The PDK used here is IHP SG13G2 with a modified .lib file: the timing, capacitance and power values were changed, while the .lef, .gds and wire RC files are unchanged. All results below are for the modified .lib, and differ from what the original PDK gives.

--- src/rtl/dcache_ctrl_if.sv ---
// Bus bundle between the data-cache controller, the CPU, the line memory and the tag/data array.
// The controller uses the slave view; the surrounding system uses the master view.
interface dcache_ctrl_if;
    logic [31:0]  cpu_addr_i;
    logic [31:0]  cpu_data_i;
    logic         cpu_MemRead_i;
    logic         cpu_MemWrite_i;
    logic [31:0]  cpu_data_o;
    logic         cpu_stall_o;

    logic [31:0]  mem_addr_o;
    logic [255:0] mem_data_o;
    logic         mem_enable_o;
    logic         mem_write_o;
    logic [255:0] mem_data_i;
    logic         mem_ack_i;

    logic [3:0]   sram_addr_o;
    logic [24:0]  sram_tag_o;
    logic [255:0] sram_data_o;
    logic         sram_enable_o;
    logic         sram_write_o;
    logic [24:0]  sram_tag_i;
    logic [255:0] sram_data_i;
    logic         sram_hit_i;

    modport slave (
        input  cpu_addr_i, cpu_data_i, cpu_MemRead_i, cpu_MemWrite_i,
        input  mem_data_i, mem_ack_i,
        input  sram_tag_i, sram_data_i, sram_hit_i,
        output cpu_data_o, cpu_stall_o,
        output mem_addr_o, mem_data_o, mem_enable_o, mem_write_o,
        output sram_addr_o, sram_tag_o, sram_data_o, sram_enable_o, sram_write_o
    );

    modport master (
        output cpu_addr_i, cpu_data_i, cpu_MemRead_i, cpu_MemWrite_i,
        output mem_data_i, mem_ack_i,
        output sram_tag_i, sram_data_i, sram_hit_i,
        input  cpu_data_o, cpu_stall_o,
        input  mem_addr_o, mem_data_o, mem_enable_o, mem_write_o,
        input  sram_addr_o, sram_tag_o, sram_data_o, sram_enable_o, sram_write_o
    );
endinterface

--- src/rtl/dcache_ctrl.sv ---
// Write-back, write-allocate data-cache controller: 16 sets x 2 ways x 32-byte lines.
// Hits resolve combinationally; misses run lookup, optional writeback, line fill, then replay.
module dcache_ctrl (
    input  logic         clk_i,
    input  logic         rst_i,
    dcache_ctrl_if.slave bus
);

    typedef enum logic [2:0] {
        StIdle,
        StMiss,
        StWriteback,
        StReadMiss,
        StReadMissOk
    } state_e;

    state_e       state_q, state_d;
    logic [255:0] victim_line_q, victim_line_d;
    logic [31:0]  victim_addr_q, victim_addr_d;

    logic         req;
    logic         is_store;
    logic [3:0]   index;
    logic [2:0]   word;
    logic [22:0]  tag;
    logic [31:0]  line_addr;
    logic [31:0]  hit_word;
    logic [255:0] merged_line;
    logic         unused_addr_bits;

    assign req              = bus.cpu_MemRead_i | bus.cpu_MemWrite_i;
    assign is_store         = bus.cpu_MemWrite_i;
    assign index            = bus.cpu_addr_i[8:5];
    assign word             = bus.cpu_addr_i[4:2];
    assign tag              = bus.cpu_addr_i[31:9];
    assign line_addr        = {bus.cpu_addr_i[31:5], 5'b0};
    assign unused_addr_bits = ^bus.cpu_addr_i[1:0];

    assign bus.sram_addr_o   = index;
    assign bus.sram_enable_o = req | (state_q != StIdle);

    assign hit_word = bus.sram_data_i[{word, 5'b0} +: 32];

    // Store hit: the addressed word is replaced, the other seven are passed through.
    always_comb begin
        merged_line                      = bus.sram_data_i;
        merged_line[{word, 5'b0} +: 32]  = bus.cpu_data_i;
    end

    always_ff @(posedge clk_i or posedge rst_i) begin
        if (rst_i) begin
            state_q       <= StIdle;
            victim_line_q <= '0;
            victim_addr_q <= '0;
        end else begin
            state_q       <= state_d;
            victim_line_q <= victim_line_d;
            victim_addr_q <= victim_addr_d;
        end
    end

    always_comb begin
        state_d          = state_q;
        victim_line_d    = victim_line_q;
        victim_addr_d    = victim_addr_q;

        bus.cpu_stall_o  = 1'b0;
        bus.cpu_data_o   = '0;
        bus.mem_addr_o   = line_addr;
        bus.mem_data_o   = '0;
        bus.mem_enable_o = 1'b0;
        bus.mem_write_o  = 1'b0;
        bus.sram_tag_o   = {2'b00, tag};
        bus.sram_data_o  = '0;
        bus.sram_write_o = 1'b0;

        case (state_q)
            StIdle: begin
                if (req) begin
                    if (bus.sram_hit_i) begin
                        bus.cpu_data_o = hit_word;
                        if (is_store) begin
                            bus.sram_write_o = 1'b1;
                            bus.sram_tag_o   = {2'b11, tag};
                            bus.sram_data_o  = merged_line;
                        end
                    end else begin
                        bus.cpu_stall_o = 1'b1;
                        state_d         = StMiss;
                    end
                end
            end

            StMiss: begin
                bus.cpu_stall_o = 1'b1;
                // Only a valid and dirty victim needs to be written back before the fill.
                if (bus.sram_tag_i[24] & bus.sram_tag_i[23]) begin
                    victim_line_d = bus.sram_data_i;
                    victim_addr_d = {bus.sram_tag_i[22:0], index, 5'b0};
                    state_d       = StWriteback;
                end else begin
                    state_d = StReadMiss;
                end
            end

            StWriteback: begin
                bus.cpu_stall_o  = 1'b1;
                bus.mem_enable_o = 1'b1;
                bus.mem_write_o  = 1'b1;
                bus.mem_addr_o   = victim_addr_q;
                bus.mem_data_o   = victim_line_q;
                if (bus.mem_ack_i) begin
                    state_d = StReadMiss;
                end
            end

            StReadMiss: begin
                bus.cpu_stall_o  = 1'b1;
                bus.mem_enable_o = 1'b1;
                bus.mem_addr_o   = line_addr;
                if (bus.mem_ack_i) begin
                    bus.sram_write_o = 1'b1;
                    bus.sram_tag_o   = {2'b10, tag};
                    bus.sram_data_o  = bus.mem_data_i;
                    state_d          = StReadMissOk;
                end
            end

            StReadMissOk: begin
                // Spacer cycle so the freshly written line is visible to the replayed lookup.
                bus.cpu_stall_o = 1'b1;
                state_d         = StIdle;
            end

            default: begin
                state_d = StIdle;
            end
        endcase

        if (rst_i) begin
            bus.mem_enable_o = 1'b0;
            bus.mem_write_o  = 1'b0;
            bus.sram_write_o = 1'b0;
        end
    end

endmodule
--- src/flat_wrapper.sv ---
// flat-port wrapper written by rule: the top's interface ports become plain ports
module dcache_ctrl_flat 
  (clk_i, rst_i, bus_cpu_addr_i, bus_cpu_data_i, bus_cpu_MemRead_i, bus_cpu_MemWrite_i, bus_mem_data_i, bus_mem_ack_i, bus_sram_tag_i, bus_sram_data_i, bus_sram_hit_i, bus_cpu_data_o, bus_cpu_stall_o, bus_mem_addr_o, bus_mem_data_o, bus_mem_enable_o, bus_mem_write_o, bus_sram_addr_o, bus_sram_tag_o, bus_sram_data_o, bus_sram_enable_o, bus_sram_write_o);
  dcache_ctrl_if bus_i ();
  input  logic clk_i;
  input  logic rst_i;
  input wire logic [$bits(bus_i.cpu_addr_i)-1:0] bus_cpu_addr_i;
  input wire logic [$bits(bus_i.cpu_data_i)-1:0] bus_cpu_data_i;
  input wire logic [$bits(bus_i.cpu_MemRead_i)-1:0] bus_cpu_MemRead_i;
  input wire logic [$bits(bus_i.cpu_MemWrite_i)-1:0] bus_cpu_MemWrite_i;
  input wire logic [$bits(bus_i.mem_data_i)-1:0] bus_mem_data_i;
  input wire logic [$bits(bus_i.mem_ack_i)-1:0] bus_mem_ack_i;
  input wire logic [$bits(bus_i.sram_tag_i)-1:0] bus_sram_tag_i;
  input wire logic [$bits(bus_i.sram_data_i)-1:0] bus_sram_data_i;
  input wire logic [$bits(bus_i.sram_hit_i)-1:0] bus_sram_hit_i;
  output wire logic [$bits(bus_i.cpu_data_o)-1:0] bus_cpu_data_o;
  output wire logic [$bits(bus_i.cpu_stall_o)-1:0] bus_cpu_stall_o;
  output wire logic [$bits(bus_i.mem_addr_o)-1:0] bus_mem_addr_o;
  output wire logic [$bits(bus_i.mem_data_o)-1:0] bus_mem_data_o;
  output wire logic [$bits(bus_i.mem_enable_o)-1:0] bus_mem_enable_o;
  output wire logic [$bits(bus_i.mem_write_o)-1:0] bus_mem_write_o;
  output wire logic [$bits(bus_i.sram_addr_o)-1:0] bus_sram_addr_o;
  output wire logic [$bits(bus_i.sram_tag_o)-1:0] bus_sram_tag_o;
  output wire logic [$bits(bus_i.sram_data_o)-1:0] bus_sram_data_o;
  output wire logic [$bits(bus_i.sram_enable_o)-1:0] bus_sram_enable_o;
  output wire logic [$bits(bus_i.sram_write_o)-1:0] bus_sram_write_o;
  assign bus_i.cpu_addr_i = bus_cpu_addr_i;
  assign bus_i.cpu_data_i = bus_cpu_data_i;
  assign bus_i.cpu_MemRead_i = bus_cpu_MemRead_i;
  assign bus_i.cpu_MemWrite_i = bus_cpu_MemWrite_i;
  assign bus_i.mem_data_i = bus_mem_data_i;
  assign bus_i.mem_ack_i = bus_mem_ack_i;
  assign bus_i.sram_tag_i = bus_sram_tag_i;
  assign bus_i.sram_data_i = bus_sram_data_i;
  assign bus_i.sram_hit_i = bus_sram_hit_i;
  assign bus_cpu_data_o = bus_i.cpu_data_o;
  assign bus_cpu_stall_o = bus_i.cpu_stall_o;
  assign bus_mem_addr_o = bus_i.mem_addr_o;
  assign bus_mem_data_o = bus_i.mem_data_o;
  assign bus_mem_enable_o = bus_i.mem_enable_o;
  assign bus_mem_write_o = bus_i.mem_write_o;
  assign bus_sram_addr_o = bus_i.sram_addr_o;
  assign bus_sram_tag_o = bus_i.sram_tag_o;
  assign bus_sram_data_o = bus_i.sram_data_o;
  assign bus_sram_enable_o = bus_i.sram_enable_o;
  assign bus_sram_write_o = bus_i.sram_write_o;
  dcache_ctrl u_core (.clk_i(clk_i), .rst_i(rst_i), .bus(bus_i));
endmodule
--- config.mk ---
export PLATFORM = ihp-sg13g2
export DESIGN_NAME = dcache_ctrl_flat
export DESIGN_NICKNAME = d
export VERILOG_FILES = /design/src/rtl/dcache_ctrl_if.sv /design/src/rtl/dcache_ctrl.sv /design/src/flat_wrapper.sv
export SDC_FILE = /design/constraint.sdc
export NUM_CORES = 1
export LEC_CHECK = 0
export CAP_MARGIN = 20
export CORE_AREA = 18 18 403 406
export DETAILED_ROUTE_END_ITERATION = 6
export DIE_AREA = 0 0 421 424
export DONT_BUFFER_PORTS = 1
export LIB_FILES = /design/modified/sg13g2_stdcell_typ_1p20V_25C.lib
export MAX_ROUTING_LAYER = Metal4
export SYNTH_ARGS = -nofsm -noshare
export SYNTH_HDL_FRONTEND = slang
export SYNTH_SLANG_ARGS = --single-unit
--- constraint.sdc ---
create_clock -name clk_i -period 6.3 [get_ports clk_i]
set_input_delay 0 -clock clk_i [delete_from_list [all_inputs] [get_ports clk_i]]
set_output_delay 0 -clock clk_i [all_outputs]
set_load 0.01 [all_outputs]
--- ihp-sg13g2_excerpts/config.mk ---
# Excerpt of ihp-sg13g2/config.mk
# A value set with ?= is a default, which the design's own settings replace.
export DONT_USE_CELLS += \
sg13g2_lgcp_1 \
sg13g2_sighold \
sg13g2_slgcp_1 \
sg13g2_dfrbp_2
export IO_PLACER_V ?= Metal2
export IO_PLACER_H ?= Metal3
export MIN_ROUTING_LAYER    ?= Metal2
export MAX_ROUTING_LAYER    ?= Metal5
--- ihp-sg13g2_excerpts/tech.lef ---
# Excerpt of ihp-sg13g2/lef/sg13g2_tech.lef
LAYER Metal2
  TYPE ROUTING ;
  DIRECTION VERTICAL ;
  PITCH 0.48 ;
  WIDTH 0.20 ;
END Metal2
LAYER Metal3
  TYPE ROUTING ;
  DIRECTION HORIZONTAL ;
  PITCH 0.42 ;
  WIDTH 0.20 ;
END Metal3
LAYER Metal4
  TYPE ROUTING ;
  DIRECTION VERTICAL ;
  PITCH 0.48 ;
  WIDTH 0.20 ;
END Metal4
LAYER Metal5
  TYPE ROUTING ;
  DIRECTION HORIZONTAL ;
  PITCH 0.42 ;
  WIDTH 0.20 ;
END Metal5
# Excerpt of ihp-sg13g2/lef/sg13g2_stdcell.lef
SITE CoreSite
  CLASS CORE ;
  SIZE 0.48 BY 3.78 ;
END CoreSite
--- ihp-sg13g2_excerpts/setRC.tcl ---
# Excerpt of ihp-sg13g2/setRC.tcl
# Resistance in kohm and capacitance in pF, per um of wire. Final timing uses extracted values instead.
set_layer_rc -layer Metal2 -resistance 2.53519E-03 -capacitance 1.69121E-04
set_layer_rc -layer Metal3 -resistance 1.54329E-03 -capacitance 1.82832E-04
set_layer_rc -layer Metal4 -resistance 6.31424E-04 -capacitance 1.66454E-04
set_layer_rc -layer Metal5 -resistance 6.84051E-04 -capacitance 8.57431E-05
set_wire_rc -signal -resistance 2.07259E-03 -capacitance 1.73072E-04
set_wire_rc -clock -resistance 2.48603E-03 -capacitance 1.44812E-04
--- ihp-sg13g2_excerpts/modified/cells.lib ---
/* Modified .lib (not the original IHP SG13G2 values) */
/* Excerpt of the modified library that the flow read. It holds, for a selection of cell families,
   the type with the most instances after synthesis of the first run. It also covers part of the
   worst setup path after layout of the first run. Some of that path's arcs have their delay table,
   with only the index points near the path's slews and loads. Where several tables fit an arc's
   edges, the slowest sets its delay; tables that set no delay on this path are left out. The other
   tables are samples, cut to their first index points. Everything else is left out. */
/* /design/modified/sg13g2_stdcell_typ_1p20V_25C.lib (modified) */
library (sg13g2_stdcell_typ_1p20V_25C) {
  delay_model : table_lookup;
  capacitive_load_unit (1,pf);
  leakage_power_unit : "1pW";
  time_unit : "1ns";
  voltage_unit : "1V";
  nom_voltage : 1.2;
  power_lut_template (POWER_7x7ds1) {
    variable_1 : input_transition_time;
    variable_2 : total_output_net_capacitance;
  }
  lu_table_template (TIMING_DELAY_7x7ds1) {
    variable_1 : input_net_transition;
    variable_2 : total_output_net_capacitance;
  }
  power_lut_template (passive_POWER_7x1ds1) {
    variable_1 : input_transition_time;
  }
  cell (sg13g2_a22oi_1) {
    area : 10.8486;
    cell_leakage_power : 112.481;
    pin (Y) {
      direction : "output";
      function : "!((A1*A2)+(B1*B2))";
      max_capacitance : 0.3;
      timing () {
        related_pin : "B2";
        timing_sense : negative_unate;
        timing_type : combinational;
        when : "(A1 * !A2)";
        cell_fall (TIMING_DELAY_7x7ds1) {
          index_1 ("0.0966, 0.174");
          index_2 ("0.001, 0.0234");
          values ( \
            "0.0718204, 0.204503", \
            "0.0890146, 0.247832" \
          );
        }
      }
    }
    pin (A1) {
      direction : "input";
      capacitance : 0.00350708;
      rise_capacitance : 0.00348104;
      fall_capacitance : 0.00353311;
    }
    pin (A2) {
      direction : "input";
      capacitance : 0.00349813;
      rise_capacitance : 0.00355618;
      fall_capacitance : 0.00344009;
    }
    pin (B1) {
      direction : "input";
      capacitance : 0.00343279;
      rise_capacitance : 0.00358781;
      fall_capacitance : 0.00327779;
    }
    pin (B2) {
      direction : "input";
      capacitance : 0.00340739;
      rise_capacitance : 0.00347903;
      fall_capacitance : 0.00333576;
    }
  }
  cell (sg13g2_and2_1) {
    area : 9.072;
    cell_leakage_power : 152.747;
    pin (X) {
      direction : "output";
      function : "(A*B)";
      max_capacitance : 0.3;
      timing () {
        related_pin : "A";
        timing_sense : positive_unate;
        timing_type : combinational;
        cell_rise (TIMING_DELAY_7x7ds1) {
          index_1 ("0.0186, 0.0966");
          index_2 ("0.001, 0.0234, 0.039");
          values ( \
            "0.0583418, 0.118872, 0.157331", \
            "0.0866687, 0.148056, 0.186447" \
          );
        }
      }
      internal_power () {
        related_pin : "B";
        rise_power (POWER_7x7ds1) {
          index_1 ("0.0186, 0.0966");
          index_2 ("0.001, 0.0234");
          values ( \
            "0.00850252, 0.00894044", \
            "0.00823427, 0.00862629" \
          );
        }
      }
    }
    pin (A) {
      direction : "input";
      capacitance : 0.0029748;
      rise_capacitance : 0.00297691;
      fall_capacitance : 0.00297267;
    }
    pin (B) {
      direction : "input";
      capacitance : 0.00296726;
      rise_capacitance : 0.00302971;
      fall_capacitance : 0.00290481;
    }
  }
  cell (sg13g2_buf_1) {
    area : 7.2576;
    cell_leakage_power : 119.142;
    pin (X) {
      direction : "output";
      function : "A";
      max_capacitance : 0.3;
      timing () {
        related_pin : "A";
        timing_sense : positive_unate;
        timing_type : combinational;
        cell_rise (TIMING_DELAY_7x7ds1) {
          index_1 ("0.0186, 0.0966, 0.174, 0.3294, 0.6408");
          index_2 ("0.001, 0.0234, 0.039, 0.0648, 0.108");
          values ( \
            "0.0407547, 0.0945583, 0.130291, 0.189272, 0.287795", \
            "0.0680389, 0.122367, 0.158157, 0.217046, 0.31572", \
            "0.0851062, 0.140039, 0.175761, 0.234749, 0.333291", \
            "0.108985, 0.166217, 0.201873, 0.260594, 0.35902", \
            "0.141086, 0.204187, 0.239536, 0.298182, 0.396243" \
          );
        }
        cell_fall (TIMING_DELAY_7x7ds1) {
          index_1 ("0.0186, 0.0966");
          index_2 ("0.0234, 0.039");
          values ( \
            "0.0884706, 0.117075", \
            "0.116552, 0.14521" \
          );
        }
      }
    }
    pin (A) {
      direction : "input";
      capacitance : 0.00172018;
      rise_capacitance : 0.00174247;
      fall_capacitance : 0.00169788;
    }
  }
  cell (sg13g2_dfrbpq_1) {
    area : 48.9888;
    cell_leakage_power : 515.621;
    pin (Q) {
      direction : "output";
      function : "IQ";
      max_capacitance : 0.3;
      timing () {
        related_pin : "CLK";
        timing_sense : non_unate;
        timing_type : rising_edge;
        cell_fall (TIMING_DELAY_7x7ds1) {
          index_1 ("0.0186, 0.0966, 0.174");
          index_2 ("0.001, 0.0234");
          values ( \
            "0.158914, 0.215392", \
            "0.197651, 0.254259", \
            "0.223692, 0.28027" \
          );
        }
      }
    }
    pin (CLK) {
      direction : "input";
      capacitance : 0.00265889;
      rise_capacitance : 0.00285058;
      fall_capacitance : 0.00243526;
      internal_power () {
        rise_power (passive_POWER_7x1ds1) {
          index_1 ("0.0186, 0.0966");
          values ( \
            "0.0125934, 0.012153" \
          );
        }
      }
    }
    pin (D) {
      direction : "input";
      capacitance : 0.00136284;
      rise_capacitance : 0.00135315;
      fall_capacitance : 0.00137253;
    }
    pin (RESET_B) {
      direction : "input";
      capacitance : 0.00488319;
      rise_capacitance : 0.00489273;
      fall_capacitance : 0.00487524;
    }
    ff (IQ,IQN) {
      clear : "RESET_B'";
      clocked_on : "CLK";
      next_state : "D";
    }
  }
  cell (sg13g2_inv_1) {
    area : 5.4432;
    cell_leakage_power : 51.0326;
    pin (Y) {
      direction : "output";
      function : "!(A)";
      max_capacitance : 0.3;
    }
    pin (A) {
      direction : "input";
      capacitance : 0.00235131;
      rise_capacitance : 0.00239374;
      fall_capacitance : 0.00230888;
    }
  }
  cell (sg13g2_inv_4) {
    area : 10.8864;
    pin (Y) {
      direction : "output";
      function : "!(A)";
      max_capacitance : 1.2;
      timing () {
        related_pin : "A";
        timing_sense : negative_unate;
        timing_type : combinational;
        cell_rise (TIMING_DELAY_7x7ds1) {
          index_1 ("0.6408, 1.263, 2.5074");
          index_2 ("0.001, 0.0936");
          values ( \
            "0.0624245, 0.327367", \
            "0.0714612, 0.437804", \
            "0.0756183, 0.574519" \
          );
        }
      }
    }
    pin (A) {
      direction : "input";
      capacitance : 0.0092013;
      rise_capacitance : 0.00936629;
      fall_capacitance : 0.00903624;
    }
  }
  cell (sg13g2_mux2_1) {
    area : 18.144;
    cell_leakage_power : 251.266;
    pin (X) {
      direction : "output";
      function : "(!S*A0)+(S*A1)";
      max_capacitance : 0.3;
      timing () {
        related_pin : "A0";
        timing_sense : positive_unate;
        timing_type : combinational;
        cell_rise (TIMING_DELAY_7x7ds1) {
          index_1 ("0.0186, 0.0966, 0.174");
          index_2 ("0.001, 0.0234, 0.039");
          values ( \
            "0.0676534, 0.128128, 0.16614", \
            "0.0980647, 0.158824, 0.196918", \
            "0.118759, 0.180283, 0.2185" \
          );
        }
      }
      internal_power () {
        related_pin : "S";
        rise_power (POWER_7x7ds1) {
          index_1 ("0.0186, 0.0966, 0.174");
          index_2 ("0.001, 0.0234");
          values ( \
            "0.00907677, 0.00945737", \
            "0.00898543, 0.00934673", \
            "0.00895423, 0.00924473" \
          );
        }
      }
    }
    pin (A0) {
      direction : "input";
      capacitance : 0.00236347;
      rise_capacitance : 0.00239956;
      fall_capacitance : 0.00232737;
    }
    pin (A1) {
      direction : "input";
      capacitance : 0.00245192;
      rise_capacitance : 0.00248787;
      fall_capacitance : 0.00241597;
    }
    pin (S) {
      direction : "input";
      capacitance : 0.00429276;
      rise_capacitance : 0.0043321;
      fall_capacitance : 0.00425343;
    }
  }
  cell (sg13g2_nand2b_1) {
    area : 9.072;
    cell_leakage_power : 78.457;
    pin (Y) {
      direction : "output";
      function : "!(!A_N*B)";
      max_capacitance : 0.3;
    }
    pin (A_N) {
      direction : "input";
      capacitance : 0.0019507;
      rise_capacitance : 0.00197673;
      fall_capacitance : 0.00192467;
    }
    pin (B) {
      direction : "input";
      capacitance : 0.00263207;
      rise_capacitance : 0.00273503;
      fall_capacitance : 0.00252912;
    }
  }
  cell (sg13g2_nand3_1) {
    area : 9.072;
    pin (Y) {
      direction : "output";
      function : "!(A*B*C)";
      max_capacitance : 0.3;
      timing () {
        related_pin : "C";
        timing_sense : negative_unate;
        timing_type : combinational;
        cell_fall (TIMING_DELAY_7x7ds1) {
          index_1 ("0.0966, 0.174, 0.3294");
          index_2 ("0.0648, 0.108");
          values ( \
            "0.551221, 0.852398", \
            "0.583973, 0.885313", \
            "0.647197, 0.949547" \
          );
        }
      }
    }
    pin (A) {
      direction : "input";
      capacitance : 0.0025054;
      rise_capacitance : 0.00253669;
      fall_capacitance : 0.00247411;
    }
    pin (B) {
      direction : "input";
      capacitance : 0.00261826;
      rise_capacitance : 0.00270997;
      fall_capacitance : 0.00252654;
    }
    pin (C) {
      direction : "input";
      capacitance : 0.00259188;
      rise_capacitance : 0.00269722;
      fall_capacitance : 0.00248654;
    }
  }
  cell (sg13g2_nor2_1) {
    area : 7.2576;
    cell_leakage_power : 67.168;
    pin (Y) {
      direction : "output";
      function : "!(A+B)";
      max_capacitance : 0.3;
    }
    pin (A) {
      direction : "input";
      capacitance : 0.0031319;
      rise_capacitance : 0.00310255;
      fall_capacitance : 0.00316126;
    }
    pin (B) {
      direction : "input";
      capacitance : 0.00300663;
      rise_capacitance : 0.00308255;
      fall_capacitance : 0.0029307;
    }
  }
  cell (sg13g2_nor3_2) {
    area : 16.3296;
    pin (Y) {
      direction : "output";
      function : "!(A+B+C)";
      max_capacitance : 0.6;
      timing () {
        related_pin : "B";
        timing_sense : negative_unate;
        timing_type : combinational;
        cell_rise (TIMING_DELAY_7x7ds1) {
          index_1 ("0.0186, 0.0966");
          index_2 ("0.001, 0.0468, 0.078");
          values ( \
            "0.0588747, 0.245149, 0.370047", \
            "0.0812117, 0.271624, 0.397015" \
          );
        }
      }
    }
    pin (A) {
      direction : "input";
      capacitance : 0.00593248;
      rise_capacitance : 0.00586473;
      fall_capacitance : 0.00600023;
    }
    pin (B) {
      direction : "input";
      capacitance : 0.00592435;
      rise_capacitance : 0.00592265;
      fall_capacitance : 0.00592604;
    }
    pin (C) {
      direction : "input";
      capacitance : 0.00573901;
      rise_capacitance : 0.00591544;
      fall_capacitance : 0.00556256;
    }
  }
  cell (sg13g2_o21ai_1) {
    area : 9.072;
    cell_leakage_power : 75.984;
    pin (Y) {
      direction : "output";
      function : "!((A1+A2)*B1)";
      max_capacitance : 0.3;
      timing () {
        related_pin : "A1";
        timing_sense : negative_unate;
        timing_type : combinational;
        cell_rise (TIMING_DELAY_7x7ds1) {
          index_1 ("0.0186, 0.0966, 0.174");
          index_2 ("0.001, 0.0234");
          values ( \
            "0.05481, 0.183374", \
            "0.0781856, 0.209946", \
            "0.0933849, 0.232687" \
          );
        }
      }
    }
    pin (A1) {
      direction : "input";
      capacitance : 0.0030344;
      rise_capacitance : 0.00311776;
      fall_capacitance : 0.00295103;
    }
    pin (A2) {
      direction : "input";
      capacitance : 0.00300654;
      rise_capacitance : 0.00317479;
      fall_capacitance : 0.00283829;
    }
    pin (B1) {
      direction : "input";
      capacitance : 0.00288867;
      rise_capacitance : 0.00296966;
      fall_capacitance : 0.00280768;
    }
  }
  cell (sg13g2_or2_1) {
    area : 9.072;
    cell_leakage_power : 112.597;
    pin (X) {
      direction : "output";
      function : "(A+B)";
      max_capacitance : 0.3;
      timing () {
        related_pin : "A";
        timing_sense : positive_unate;
        timing_type : combinational;
        cell_rise (TIMING_DELAY_7x7ds1) {
          index_1 ("0.0186, 0.0966, 0.174");
          index_2 ("0.001, 0.0234");
          values ( \
            "0.071022, 0.15415", \
            "0.117848, 0.201635", \
            "0.148046, 0.232929" \
          );
        }
      }
    }
    pin (A) {
      direction : "input";
      capacitance : 0.00199969;
      rise_capacitance : 0.00199203;
      fall_capacitance : 0.00200733;
    }
    pin (B) {
      direction : "input";
      capacitance : 0.00186067;
      rise_capacitance : 0.00190266;
      fall_capacitance : 0.00181867;
    }
  }
  cell (sg13g2_tielo) {
    area : 7.2576;
    cell_leakage_power : 36.4442;
    pin (L_LO) {
      direction : "output";
      function : "0";
    }
  }
  cell (sg13g2_xnor2_1) {
    area : 14.5152;
    cell_leakage_power : 202.558;
    pin (Y) {
      direction : "output";
      function : "!(A^B)";
      max_capacitance : 0.3;
      timing () {
        related_pin : "A";
        timing_sense : non_unate;
        timing_type : combinational;
        cell_rise (TIMING_DELAY_7x7ds1) {
          index_1 ("0.0186, 0.0966");
          index_2 ("0.001, 0.0234");
          values ( \
            "0.0669072, 0.22929", \
            "0.100783, 0.268857" \
          );
        }
      }
    }
    pin (A) {
      direction : "input";
      capacitance : 0.00460987;
      rise_capacitance : 0.00463708;
      fall_capacitance : 0.00458265;
    }
    pin (B) {
      direction : "input";
      capacitance : 0.00417241;
      rise_capacitance : 0.00418988;
      fall_capacitance : 0.00415495;
    }
  }
}
The following results are with the modified .lib, not the original.
Cells and area after synthesis of the first run, for the excerpt's cell types
cells by type
  cell                           number  area of all instances (um2)
  mux2_1                         534     9688.9
  and2_1                         323     2930.3
  dfrbpq_1                       286     14010.8
  a22oi_1                        224     2430.1
  inv_1                          164     892.7
  o21ai_1                        161     1460.6
  nand2b_1                       129     1170.3
  buf_1                          83      602.4
  nor2_1                         5       36.3
  nor3_2                         2       32.7
  nand3_1                        2       18.1
  or2_1                          2       18.1
  xnor2_1                        1       14.5
  inv_4                          1       10.9
  tielo                          1       7.3
  types not in the excerpt (13)  416     5855.1
  all cells                      2334    39178.9

Slew, load and delay along the final worst setup path of the first run
Extracted parasitics: loads include the wires, and delays are computed at the effective capacitance, not at the whole load.

launch
  path kind = register to output
  clock arrival at the launching flip-flop = 0.2078 ns

arc by arc
  cell      timing arc  transitions   wire delay to the input (ns)  input slew (ns)  fanout  load capacitance (pF)  arc delay (ns)
  dfrbpq_1  CLK -> Q    rise -> fall  0.0000                        0.0186           5       0.0216                 0.2106
  buf_1     A -> X      fall -> fall  0.0001                        0.0759           6       0.0252                 0.1124
  nor3_2    B -> Y      fall -> rise  0.0001                        0.0692           3       0.0115                 0.1166
  nand3_1   C -> Y      rise -> fall  0.0001                        0.1024           6       0.0741                 0.6161
  inv_4     A -> Y      fall -> rise  0.0026                        0.7200           4       0.0280                 0.1444
  buf_1     A -> X      rise -> rise  0.0002                        0.1415           6       0.0390                 0.1673
  buf_1     A -> X      rise -> rise  0.0021                        0.1350           5       0.0231                 0.1303
  buf_1     A -> X      rise -> rise  0.0003                        0.0831           6       0.0360                 0.1459
  buf_1     A -> X      rise -> rise  0.0012                        0.1248           8       0.0601                 0.2109
  buf_1     A -> X      rise -> rise  0.0034                        0.2044           8       0.0434                 0.1905
  buf_1     A -> X      rise -> rise  0.0008                        0.1495           8       0.0471                 0.1878
  buf_1     A -> X      rise -> rise  0.0017                        0.1615           8       0.0474                 0.1916
  a22oi_1   B2 -> Y     rise -> fall  0.0006                        0.1626           1       0.0190                 0.2110
  inv_1     A -> Y      fall -> rise  0.0005                        0.1823           1       0.0139                 0.1318

end of the path
  arrival = 2.9888 ns
  required time = 6.3000 ns
  slack = 3.3112 ns

The following results are with the modified .lib, not the original.
==> results of run 1 <==
[flip-flops by register name, indices dropped and copies added, names as in the netlist]
signal	count
u_core.victim_line_q	256
u_core.victim_addr_q	27
u_core.state_q	3
[worst max path at each step]
stage	slack, ns	depth (start not counted)	endpoint
CTS	3.47	13	bus_sram_data_o[10]
finish	3.31	13	bus_sram_data_o[10]
global placement	3.83	13	bus_sram_data_o[10]
floorplan	0.77	1	u_core.state_q[0]
detailed placement	3.76	13	bus_sram_data_o[10]
global route	3.16	13	bus_sram_data_o[10]
[Yosys cell counts (3+ instances only)]
master | count | share of area
buf_4 | 56 | 0.021
nor2b_1 | 4 | 0.00093
nand2b_1 | 129 | 0.030
inv_1 | 164 | 0.023
nand3b_1 | 3 | 0.00097
mux2_1 | 534 | 0.25
buf_8 | 51 | 0.031
and3_1 | 65 | 0.021
a21o_1 | 64 | 0.021
a22oi_1 | 224 | 0.062
dfrbpq_1 | 286 | 0.36
buf_1 | 83 | 0.015
nor2_1 | 5 | 0.00093
buf_2 | 79 | 0.018
a21oi_1 | 35 | 0.0081
and2_1 | 323 | 0.075
nand2_1 | 36 | 0.0067
nor3_1 | 3 | 0.00069
o21ai_1 | 161 | 0.037
buf_16 | 17 | 0.020
[per-layer routing]
layer	GRT usage	share of wire	wire length (um)	up-vias
Metal4	0.00889	0.067	12700	0
Metal3	0.222	0.47	89100	1429
Metal5	-	0	0	-
Metal2	0.299	0.46	86700	11000
Metal1	-	-	-	8886
[per-stage QoR]
stage / total power (W) / setup slack, ns / std cells
floorplan: 0.00653 / 0.771 / 2338
global placement: 0.00710 / 3.83 / 2341
detailed placement: 0.00713 / 3.76 / 2341
CTS: 0.00876 / 3.47 / 2676
global route: 0.00912 / 3.16 / 2689
finish: 0.00882 / 3.31 / 2696
[worst reg2reg max path, delay by kind of cell, from the launching register on]
kind,cells,stage delay [ns]
and+or+nand+nor,1,0.28
muxes,1,0.17
DFF,1,0.22
buffers and inverters,10,1.70
[where the power goes]
group	internal (W)	switching [W]	total [W]
logic	0.00120	0.00154	0.00275
registers	0.00420	0.000344	0.00455
clock network	0.000973	0.000553	0.00153
[layout make-up]
type                    instances  area (um2)
fillers                      9714      104000
multi-input cells            1596       20200
flip-flops and latches        286       14000
repair buffers                574        6750
clock buffers                  50        2250
inverters                     165         904
diodes                         20         109
tie cells                       5        36.3
[repair_timing]
item | in CTS | in global routing
gates resized for setup | 0 | 0
hold buffers | 285 | 0
hold endpoints to repair | 286 | 0
[logic make-up after synthesis]
group,synth area share
AO/OA/AOI/OAI,0.128
XOR/XNOR,0.000370
buffers and inverters,0.128
flip-flops,0.358
multiplexers,0.247
other,0.000185
AND/OR/NAND/NOR,0.139
==> key figures, run 1 <==
Routing
  – Drt drc: 0
  – Initial DRC count: 2224
  – Vias per cell: 7.89
  – Pre-antenna DRT Iters: 5
  – Post-Route WL: 189000 um
  – ANT nets after route: 0
  – Routed len/inst: approximately 70 um
  – Vias: between 20000 and 25000

Critical path
  – R2R setup slack: 3.82 ns
  – CP Buf/Inv Count: 10
  – Crit end category: primary output
  – Top cell by count, worst path: buf_1
  – R2R Path End: u_core.victim_line_q[128]
  – Crit-path max FO: 8
  – Worst EP arrival: ~3.0 ns
  – CP Launch Type: flip-flop
  – Worst Path Required: 6.30 ns
  – Worst r2r path cells: 12
  – Worst R2R Start: u_core.state_q[0]
  – Cell-by-cell trace of the critical path: buf_1 -> nor3_2 -> nand3_1 -> inv_4 -> buf_1 -> buf_1 -> buf_1 -> buf_1 -> buf_1 -> buf_1 -> buf_1 -> a22oi_1 -> inv_1
  – CP max stage cell: nand3_1
  – Slowest stage delay, CP: 0.62 ns
  – Critical path class: flip-flop to primary output
  – Critical path startpoint: u_core.state_q[0]
  – Crit path max-delay family: buffers and inverters

Timing
  – Slew margin rel.: 0.613
  – RSZ-0062 raised after global routing: no
  – Final slew viol count: 0
  – Fmax achieved: 0.335 GHz
  – Final hold vios: 0
  – Max-fanout violation count: 0
  – Setup Skew: 0.00617 ns
  – Fin crit period: about 3 ns
  – Total Negative Setup Slacks: 0 ns
  – Final Cycle Share: 0.474
  – Slew @ Worst Pin: between 0.9 and 1 ns
  – Fin Hold WS: about 0.000011 ns
  – Endpoints failing setup: 0

Die
  – Die H: between 400 and 500 um
  – I/O pin cnt: 1217
  – Core ar.: between 100000 and 150000 um2
  – Starting density of the core: 0.264
  – Core Rows: 102
  – Tap Cells: 0
  – Die width: between 400 and 500 um
  – Die area: 179000 um2

CTS
  – CTS tree: built
  – Reg clk slew, reported paths: 0.02 ns
  – Clock Tree Buf Depth: 3
  – CTS root buffer: buf_16
  – Worst skew pair latency: ~0.21 ns
  – CTS Buf Count: 45
  – Post-CTS setup buffer count: 0
  – Clk sink count: 286
  – H-tree depth: 3

Placement
  – Placed cell areas: 37200 um2
  – Buffers on Ports: 0
  – DP HPWL: ~150000 um
  – RePlAce Congestion: approximately 0.87

Pwr
  – VDD IR max: about 3.6 mV
  – Leak: 4520 nW
  – P per Cell Area: 200 nW/um2

Logic synthesis
  – FF+latch count, synth: 286
  – Synth cell types: 28
  – Sequential share of the synthesized area: 0.358
  – Syn avg cell area: 16.8 um2
  – Mapped Area: 39200 um2
  – Synth Warn #: 1
  – Main synth FF type: dfrbpq_1
  – Post-Synthesis Cells: 2334

Finish
  – Leading cell type in the layout, fill and taps excluded: mux2_1
  – Share of cells above drive strength 1: 0.0206
  – Commonest cells after routing, fill and taps aside: 534 x mux2_1, 323 x and2_1, 288 x buf_1
  – Design area: 44200 um2
  – Fin util: 0.298
  – Area growth from synthesis to layout: 12.8%
  – Post-layout net count: 3280

Hold path
  – WHS Path Cells: 0
  – Worst hold path class: input pin to primary output
  – Hold EP: bus_sram_tag_o[16]
  – Min-delay src: bus_cpu_addr_i[25]

Global route
  – Largest net degree at the start of global routing: about 300
  – GRT Residual Overflow: 0
  – First-pass GRT wire length: 241000 um
  – Vias in the first global route: 20500
  – Total GRT Usage: 0.180
  – Initial antenna violation count: 7

Run
  – Max Cap Viol: 0

Status
  – Status: finished, final reports clean
Power figures use the tool's default switching activity.
==> run 2, diff against run 1 <==
--- a/config.mk
+++ b/config.mk
@@ -5,10 +5,11 @@
 export SDC_FILE = /design/constraint.sdc
 export NUM_CORES = 1
 export LEC_CHECK = 0
+export ABC_AREA = 1
 export CAP_MARGIN = 20
-export CORE_AREA = 18 18 403 406
+export CORE_AREA = 18 18 402 405
 export DETAILED_ROUTE_END_ITERATION = 6
-export DIE_AREA = 0 0 421 424
+export DIE_AREA = 0 0 420 423
 export DONT_BUFFER_PORTS = 1
 export LIB_FILES = /design/modified/sg13g2_stdcell_typ_1p20V_25C.lib
 export MAX_ROUTING_LAYER = Metal4
==> constraint.sdc (replaced) <==
create_clock -name clk_i -period 2.45 [get_ports clk_i]
set_input_delay 0 -clock clk_i [delete_from_list [all_inputs] [get_ports clk_i]]
set_output_delay 0 -clock clk_i [all_outputs]
set_load 0.01 [all_outputs]
The following results are with the modified .lib, not the original.
==> run 2 against run 1 <==
  * Sequential share of layout area fell by 1.3 points
  * Non-clock buffer count rose by 145
  * Clock-buffer cell count did not move
  * Wire length rose by 4.8%
  * Combinational power rose to 2.5 times the previous value
  * Cell count rose by 33%
  * Area after synthesis rose by 5.3%
==> key figures, run 2 <==
Global route
  – Total GRT Usage: 0.189
  – GRT Residual Overflow: 0
  – First-pass GRT wire length: 255000 um
  – Largest net degree at the start of global routing: 38
  – Initial antenna violation count: 4
  – Vias in the first global route: 23900

CTS
  – CTS Buf Count: 45
  – Clk sink count: about 290
  – Clock Tree Buf Depth: 3
  – CTS root buffer: buf_16
  – CTS tree: built
  – H-tree depth: 3
  – Reg clk slew, reported paths: ~0.020 ns
  – Worst skew pair latency: 0.22 ns

Timing
  – Total Negative Setup Slacks: 0 ns
  – Final Cycle Share: 0.847
  – Max-fanout violation count: 0
  – Slew @ Worst Pin: 0.783 ns
  – Endpoints failing setup: 0
  – Fin crit period: 2.07 ns
  – Final slew viol count: 0
  – RSZ-0062 raised after global routing: no
  – Fmax achieved: 0.482 GHz
  – Setup Skew: 0.00584 ns
  – Slew margin rel.: 0.688
  – Final hold vios: 0

Logic synthesis
  – Main synth FF type: dfrbpq_1
  – Synth cell types: 23
  – Mapped Area: 41300 um2
  – Top cell type's share of synthesized area: 0.340
  – FF+latch count, synth: 286
  – Top post-synthesis cells by count: 796 x o21ai_1, 566 x nand2_1, 286 x dfrbpq_1, 256 x inv_1, 241 x nand2_2
  – Sequential share of the synthesized area: 0.340
  – Cell taking the most area after synthesis: dfrbpq_1
  – Area contributors post-synth: dfrbpq_1 34%, o21ai_1 17%, nand2_1 10%, nand2_2 6.4%, nor2b_1 4.9%
  – Post-Synthesis Cells: 3144
  – Synth Warn #: 1
  – Syn avg cell area: approximately 13 um2
  – Count leader, synth: o21ai_1

Pwr
  – VDD IR max: 23.2 mV
  – Leak: 4340 nW
  – P per Cell Area: 484 nW/um2

Routing
  – Routed len/inst: about 55 um
  – ANT nets after route: 0
  – Wl on Metal2: ~84000 um
  – Metal3 WL: 101000 um
  – Vias: 25400
  – Pre-antenna DRT Iters: 5
  – Drt drc: 0
  – Vias per cell: 7.06
  – Initial DRC count: 2449
  – Post-Route WL: 197000 um
  – Routed wl Metal4: 12800 um

Finish
  – Largest register FFs: roughly 260
  – Share of cells above drive strength 1: 0.0935
  – Regs by FF count: u_core.victim_line_q x256, u_core.victim_addr_q x27, u_core.state_q x3
  – Fin util: 0.312
  – Fillers: 9974
  – Design area: 46100 um2
  – Post-layout net count: 4198
  – Commonest cells after routing, fill and taps aside: 796 x o21ai_1, 566 x nand2_1, 411 x buf_1
  – Biggest register: u_core.victim_line_q
  – Leading cell type in the layout, fill and taps excluded: o21ai_1
  – Area growth from synthesis to layout: 11.6%

Critical path
  – Worst Path Required: 2.45 ns
  – Critical path class: flip-flop to primary output
  – Worst EP arrival: 2.07 ns
  – Crit end category: primary output
  – CP Launch Type: flip-flop
  – Crit-path max FO: 8

Die
  – Core Rows: 102
  – Die width: around 420 um
  – Tap Cells: 0
  – Starting density of the core: 0.279
  – Core ar.: around 150000 um2
  – I/O pin cnt: ~1200
  – Die H: approximately 420 um
  – Die area: 178000 um2

Placement
  – DP HPWL: 167000 um
  – Placed cell areas: 39200 um2
  – Buffers on Ports: 0
  – RePlAce Congestion: 0.891

Run
  – Max Cap Viol: 0

Hold path
  – Worst hold path class: input pin to primary output

Status
  – Status: finished, final reports clean
==> run 2: stage by stage <==
step | power, W | setup WS [ns] | hold slack, ns | std cells
2_1_floorplan | 0.0163 | 0.757 | 0.0549 | 3148
3_3_place_gp | 0.0178 | 0.450 | 0.0000605 | 3264
4_1_cts | 0.0222 | 0.102 | 0.0000594 | 3592
6_report | 0.0223 | 0.376 | 0.0000128 | 3597
5_1_grt | 0.0231 | 0.153 | 0.000166 | 3597
3_5_place_dp | 0.0180 | 0.385 | 0.0000594 | 3264
==> run 2: cells by family after synthesis <==
logic type,after synthesis,synth area share
compound gates,856,0.188
buf+inv,588,0.164
flops,286,0.340
mux,90,0.0396
other cells,1,0.000176
simple gates,1323,0.269
==> run 2: cell type report <==
type                    count  area, um2  share of cell area
multi-input cells        2269      20500               0.445
flip-flops and latches    286      14000               0.304
repair buffers            719       7790               0.169
inverters                 265       1480              0.0322
tie cells                   5       36.3            0.000788
diodes                      3       16.3            0.000354
clock buffers              50       2250              0.0488
==> run 2: metal layers <==
layer / up-vias / track usage / share of wire
Metal5: - / - / 0
Metal4: 0 / 0.00653 / 0.065
Metal3: 1656 / 0.254 / 0.51
Metal2: 12600 / 0.290 / 0.42
Metal1: 11100 / - / -
==> run 2: final timing paths <==
| kind | start | end | slack [ns] | depth (start not counted) |
|---|---|---|---|---|
| max | u_core.state_q[1] | bus_sram_data_o[81] | 0.38 | 14 |
| min | bus_cpu_addr_i[25] | bus_sram_tag_o[16] | 0.00001 | 0 |
| max reg2reg | u_core.state_q[2] | u_core.state_q[1] | 0.42 | 8 |
| min reg2reg | u_core.victim_line_q[154] | u_core.victim_line_q[154] | 0.29 | 2 |
| max in group asynchronous | rst_i | u_core.victim_line_q[98] | 1.61 | 5 |
| min in group asynchronous | rst_i | u_core.victim_line_q[120] | 0.19 | 2 |
==> run 2: repair_timing <==
action / in CTS / in global routing
endpoints found under the hold margin: 277 / 0
endpoints found under the setup margin: 0 / 13
hold buffers: 278 / 0
gates resized for setup: 0 / 1
setup buffers: 0 / 2
==> run 2: power breakdown <==
part | internal (W) | switching, W
Sequential | 0.0106 | 0.000738
Clock | 0.00250 | 0.00146
Combinational | 0.00260 | 0.00441
Total | 0.0157 | 0.00661
==> run 2: worst max-delay path, cell delays in order (launching register included) <==
cell	delay (ns)
dfrbpq_1	0.25
inv_4	0.05
nor2_2	0.05
nand3_1	0.10
buf_2	0.08
inv_4	0.06
buf_2	0.13
buf_2	0.13
buf_2	0.13
buf_2	0.15
buf_1	0.16
buf_1	0.21
buf_1	0.18
nand2_2	0.08
o21ai_1	0.07
==> run 3, diff against run 2 <==
==> constraint.sdc (replaced) <==
create_clock -name clk_i -period 2.04 [get_ports clk_i]
set_input_delay 0 -clock clk_i [delete_from_list [all_inputs] [get_ports clk_i]]
set_output_delay 0 -clock clk_i [all_outputs]
set_load 0.01 [all_outputs]
The following results are with the modified .lib, not the original.
==> run 3 against run 2 <==
  * Critical path type unchanged
  * Sequential power up 20%
  * Non-clock buffer count up 80
  * Clock power up 19%
  * Setup slack worse by 0.18 ns
  * Wire length up 0.87%
==> key figures, run 3 (synthesized netlist as in run 2, its figures left out) <==
Die
  – Die H: 423 um
  – Die width: around 420 um
  – Starting density of the core: 0.279
  – Die area: 178000 um2
  – Tap Cells: 0
  – I/O pin cnt: 1217
  – Core Rows: about 100
  – Core ar.: 148000 um2

Pwr
  – P per Cell Area: 576 nW/um2
  – VDD IR max: 14.0 mV
  – Leak: approximately 4300 nW

Placement
  – DP HPWL: between 150000 and 200000 um
  – RePlAce Congestion: about 0.87
  – Worst slack, placed: 0.189 ns
  – Buffers on Ports: 0
  – Placed cell areas: 40000 um2
  – DP Cell Count: 3344

Critical path
  – R2R setup slack: 0.40 ns
  – Critical path startpoint: u_core.state_q[1]
  – Worst r2r path cells: 9
  – Worst EP arrival: roughly 1.8 ns
  – CP Launch Type: flip-flop
  – Crit-path max FO: 8
  – Worst R2R Start: u_core.state_q[2]
  – R2R Path End: u_core.state_q[1]
  – End point of the critical path: bus_sram_data_o[80]
  – Crit end category: primary output
  – Critical path class: flip-flop to primary output
  – Worst Path Required: 2.04 ns

Hold path
  – Worst hold path class: input pin to primary output

Finish
  – Post-route insts no fill: roughly 3700
  – Register Area: 14000 um2
  – Leading cell type in the layout, fill and taps excluded: o21ai_1
  – Commonest cells after routing, fill and taps aside: 796 x o21ai_1, 566 x nand2_1, 404 x buf_1
  – Biggest register: u_core.victim_line_q
  – Share of cells above drive strength 1: 0.115
  – Post-layout net count: 4278
  – Area growth from synthesis to layout: 13.5%
  – Largest register FFs: roughly 260
  – Area of the multi-input gates: 20500 um2
  – Regs by FF count: u_core.victim_line_q x256, u_core.victim_addr_q x27, u_core.state_q x3
  – Design area: 46800 um2
  – Fillers: between 9000 and 10000

Run
  – Max Cap Viol: 0

CTS
  – CTS root buffer: buf_16
  – Reg clk slew, reported paths: 0.02 ns
  – Clock Tree Buf Depth: 3
  – CTS Buf Count: 45
  – Worst skew pair latency: ~0.21 ns
  – Clk sink count: between 200 and 300
  – H-tree depth: 3
  – CTS tree: built

Routing
  – Post-Route WL: 199000 um
  – Initial DRC count: 2540
  – Routed len/inst: 54.2 um
  – Vias: 25900
  – Pre-antenna DRT Iters: 5
  – Vias per cell: 7.05
  – ANT nets after route: 0
  – Drt drc: 0

Timing
  – Slew margin rel.: 0.694
  – Final WS setup: 0.200 ns
  – Fin crit period: around 1.8 ns
  – Final slew viol count: 0
  – Endpoints failing setup: 0
  – Final Cycle Share: 0.902
  – Fin Hold WS: 0.0000117 ns
  – Total Negative Setup Slacks: 0 ns
  – Setup Skew: 0.00537 ns
  – Final hold vios: 0
  – Fmax achieved: 0.543 GHz
  – Slew @ Worst Pin: 0.768 ns
  – Max-fanout violation count: 0

Global route
  – Initial antenna violation count: 3
  – Total GRT Usage: 0.191
  – Largest net degree at the start of global routing: 38
  – First-pass GRT wire length: 258000 um
  – GRT Residual Overflow: 0
  – Vias in the first global route: about 24000

Status
  – Status: finished, final reports clean
[run 3: what timing repair did]
item                                    CTS  global route
endpoints found under the hold margin   278             0
resized for setup                         5             5
setup buffers                             0             1
endpoints found under the setup margin   14            75
hold buffers                            279             0
pin swaps                                 0             1
[run 3: how the worst min path moves through the flow]
stage	start	endpoint	slack, ns	cells past startpoint
after floorplan	bus_cpu_addr_i[5]	bus_sram_addr_o[0]	0.05	1
after global placement	bus_cpu_addr_i[27]	bus_sram_tag_o[18]	0.00006	0
after detailed placement	bus_cpu_addr_i[24]	bus_sram_tag_o[15]	0.00006	0
after CTS	bus_cpu_addr_i[24]	bus_sram_tag_o[15]	0.00006	0
after global routing	bus_cpu_addr_i[5]	bus_sram_addr_o[0]	0.0002	0
final	bus_cpu_addr_i[24]	bus_sram_tag_o[15]	0.00001	0
[run 3: metrics by stage]
step	utilization	total power, W
2_1_floorplan	-	0.0196
3_3_place_gp	0.270	0.0216
3_5_place_dp	0.270	0.0217
4_1_cts	0.317	0.0268
5_1_grt	0.317	0.0279
6_report	0.317	0.0270
[run 3: routing by layer]
metal / track usage / part of all wire / wire [um]
Metal4: 0.00296 / 0.063 / 12600
Metal3: 0.255 / 0.51 / 102000
Metal2: 0.299 / 0.43 / 85100
Metal5: - / 0 / 0
[run 3: critical path, cell delays in order (launching register included)]
cell and delay, ns:
dfrbpq_2 0.22, inv_4 0.04, nor2_2 0.05, nand3_1 0.09, buf_2 0.08, inv_4 0.06, buf_4 0.11, buf_2 0.12
buf_4 0.12, buf_4 0.11, buf_4 0.12, buf_2 0.11, buf_2 0.10, buf_2 0.12, nand2_2 0.08, o21ai_1 0.08
[run 3: power by group]
group	internal (W)	switching, W
Clock	0.00300	0.00173
Sequential	0.0127	0.000886
Combinational	0.00326	0.00537
Total	0.0190	0.00798
[run 3: final cells by class]
class	count	share of cell area
Clock buffer	50	0.0480
Multi-Input combinational cell	2269	0.437
Antenna cell	2	0.000232
Timing Repair Buffer	799	0.183
Inverter	265	0.0316
Tie cell	5	0.000775
Sequential cell	286	0.299
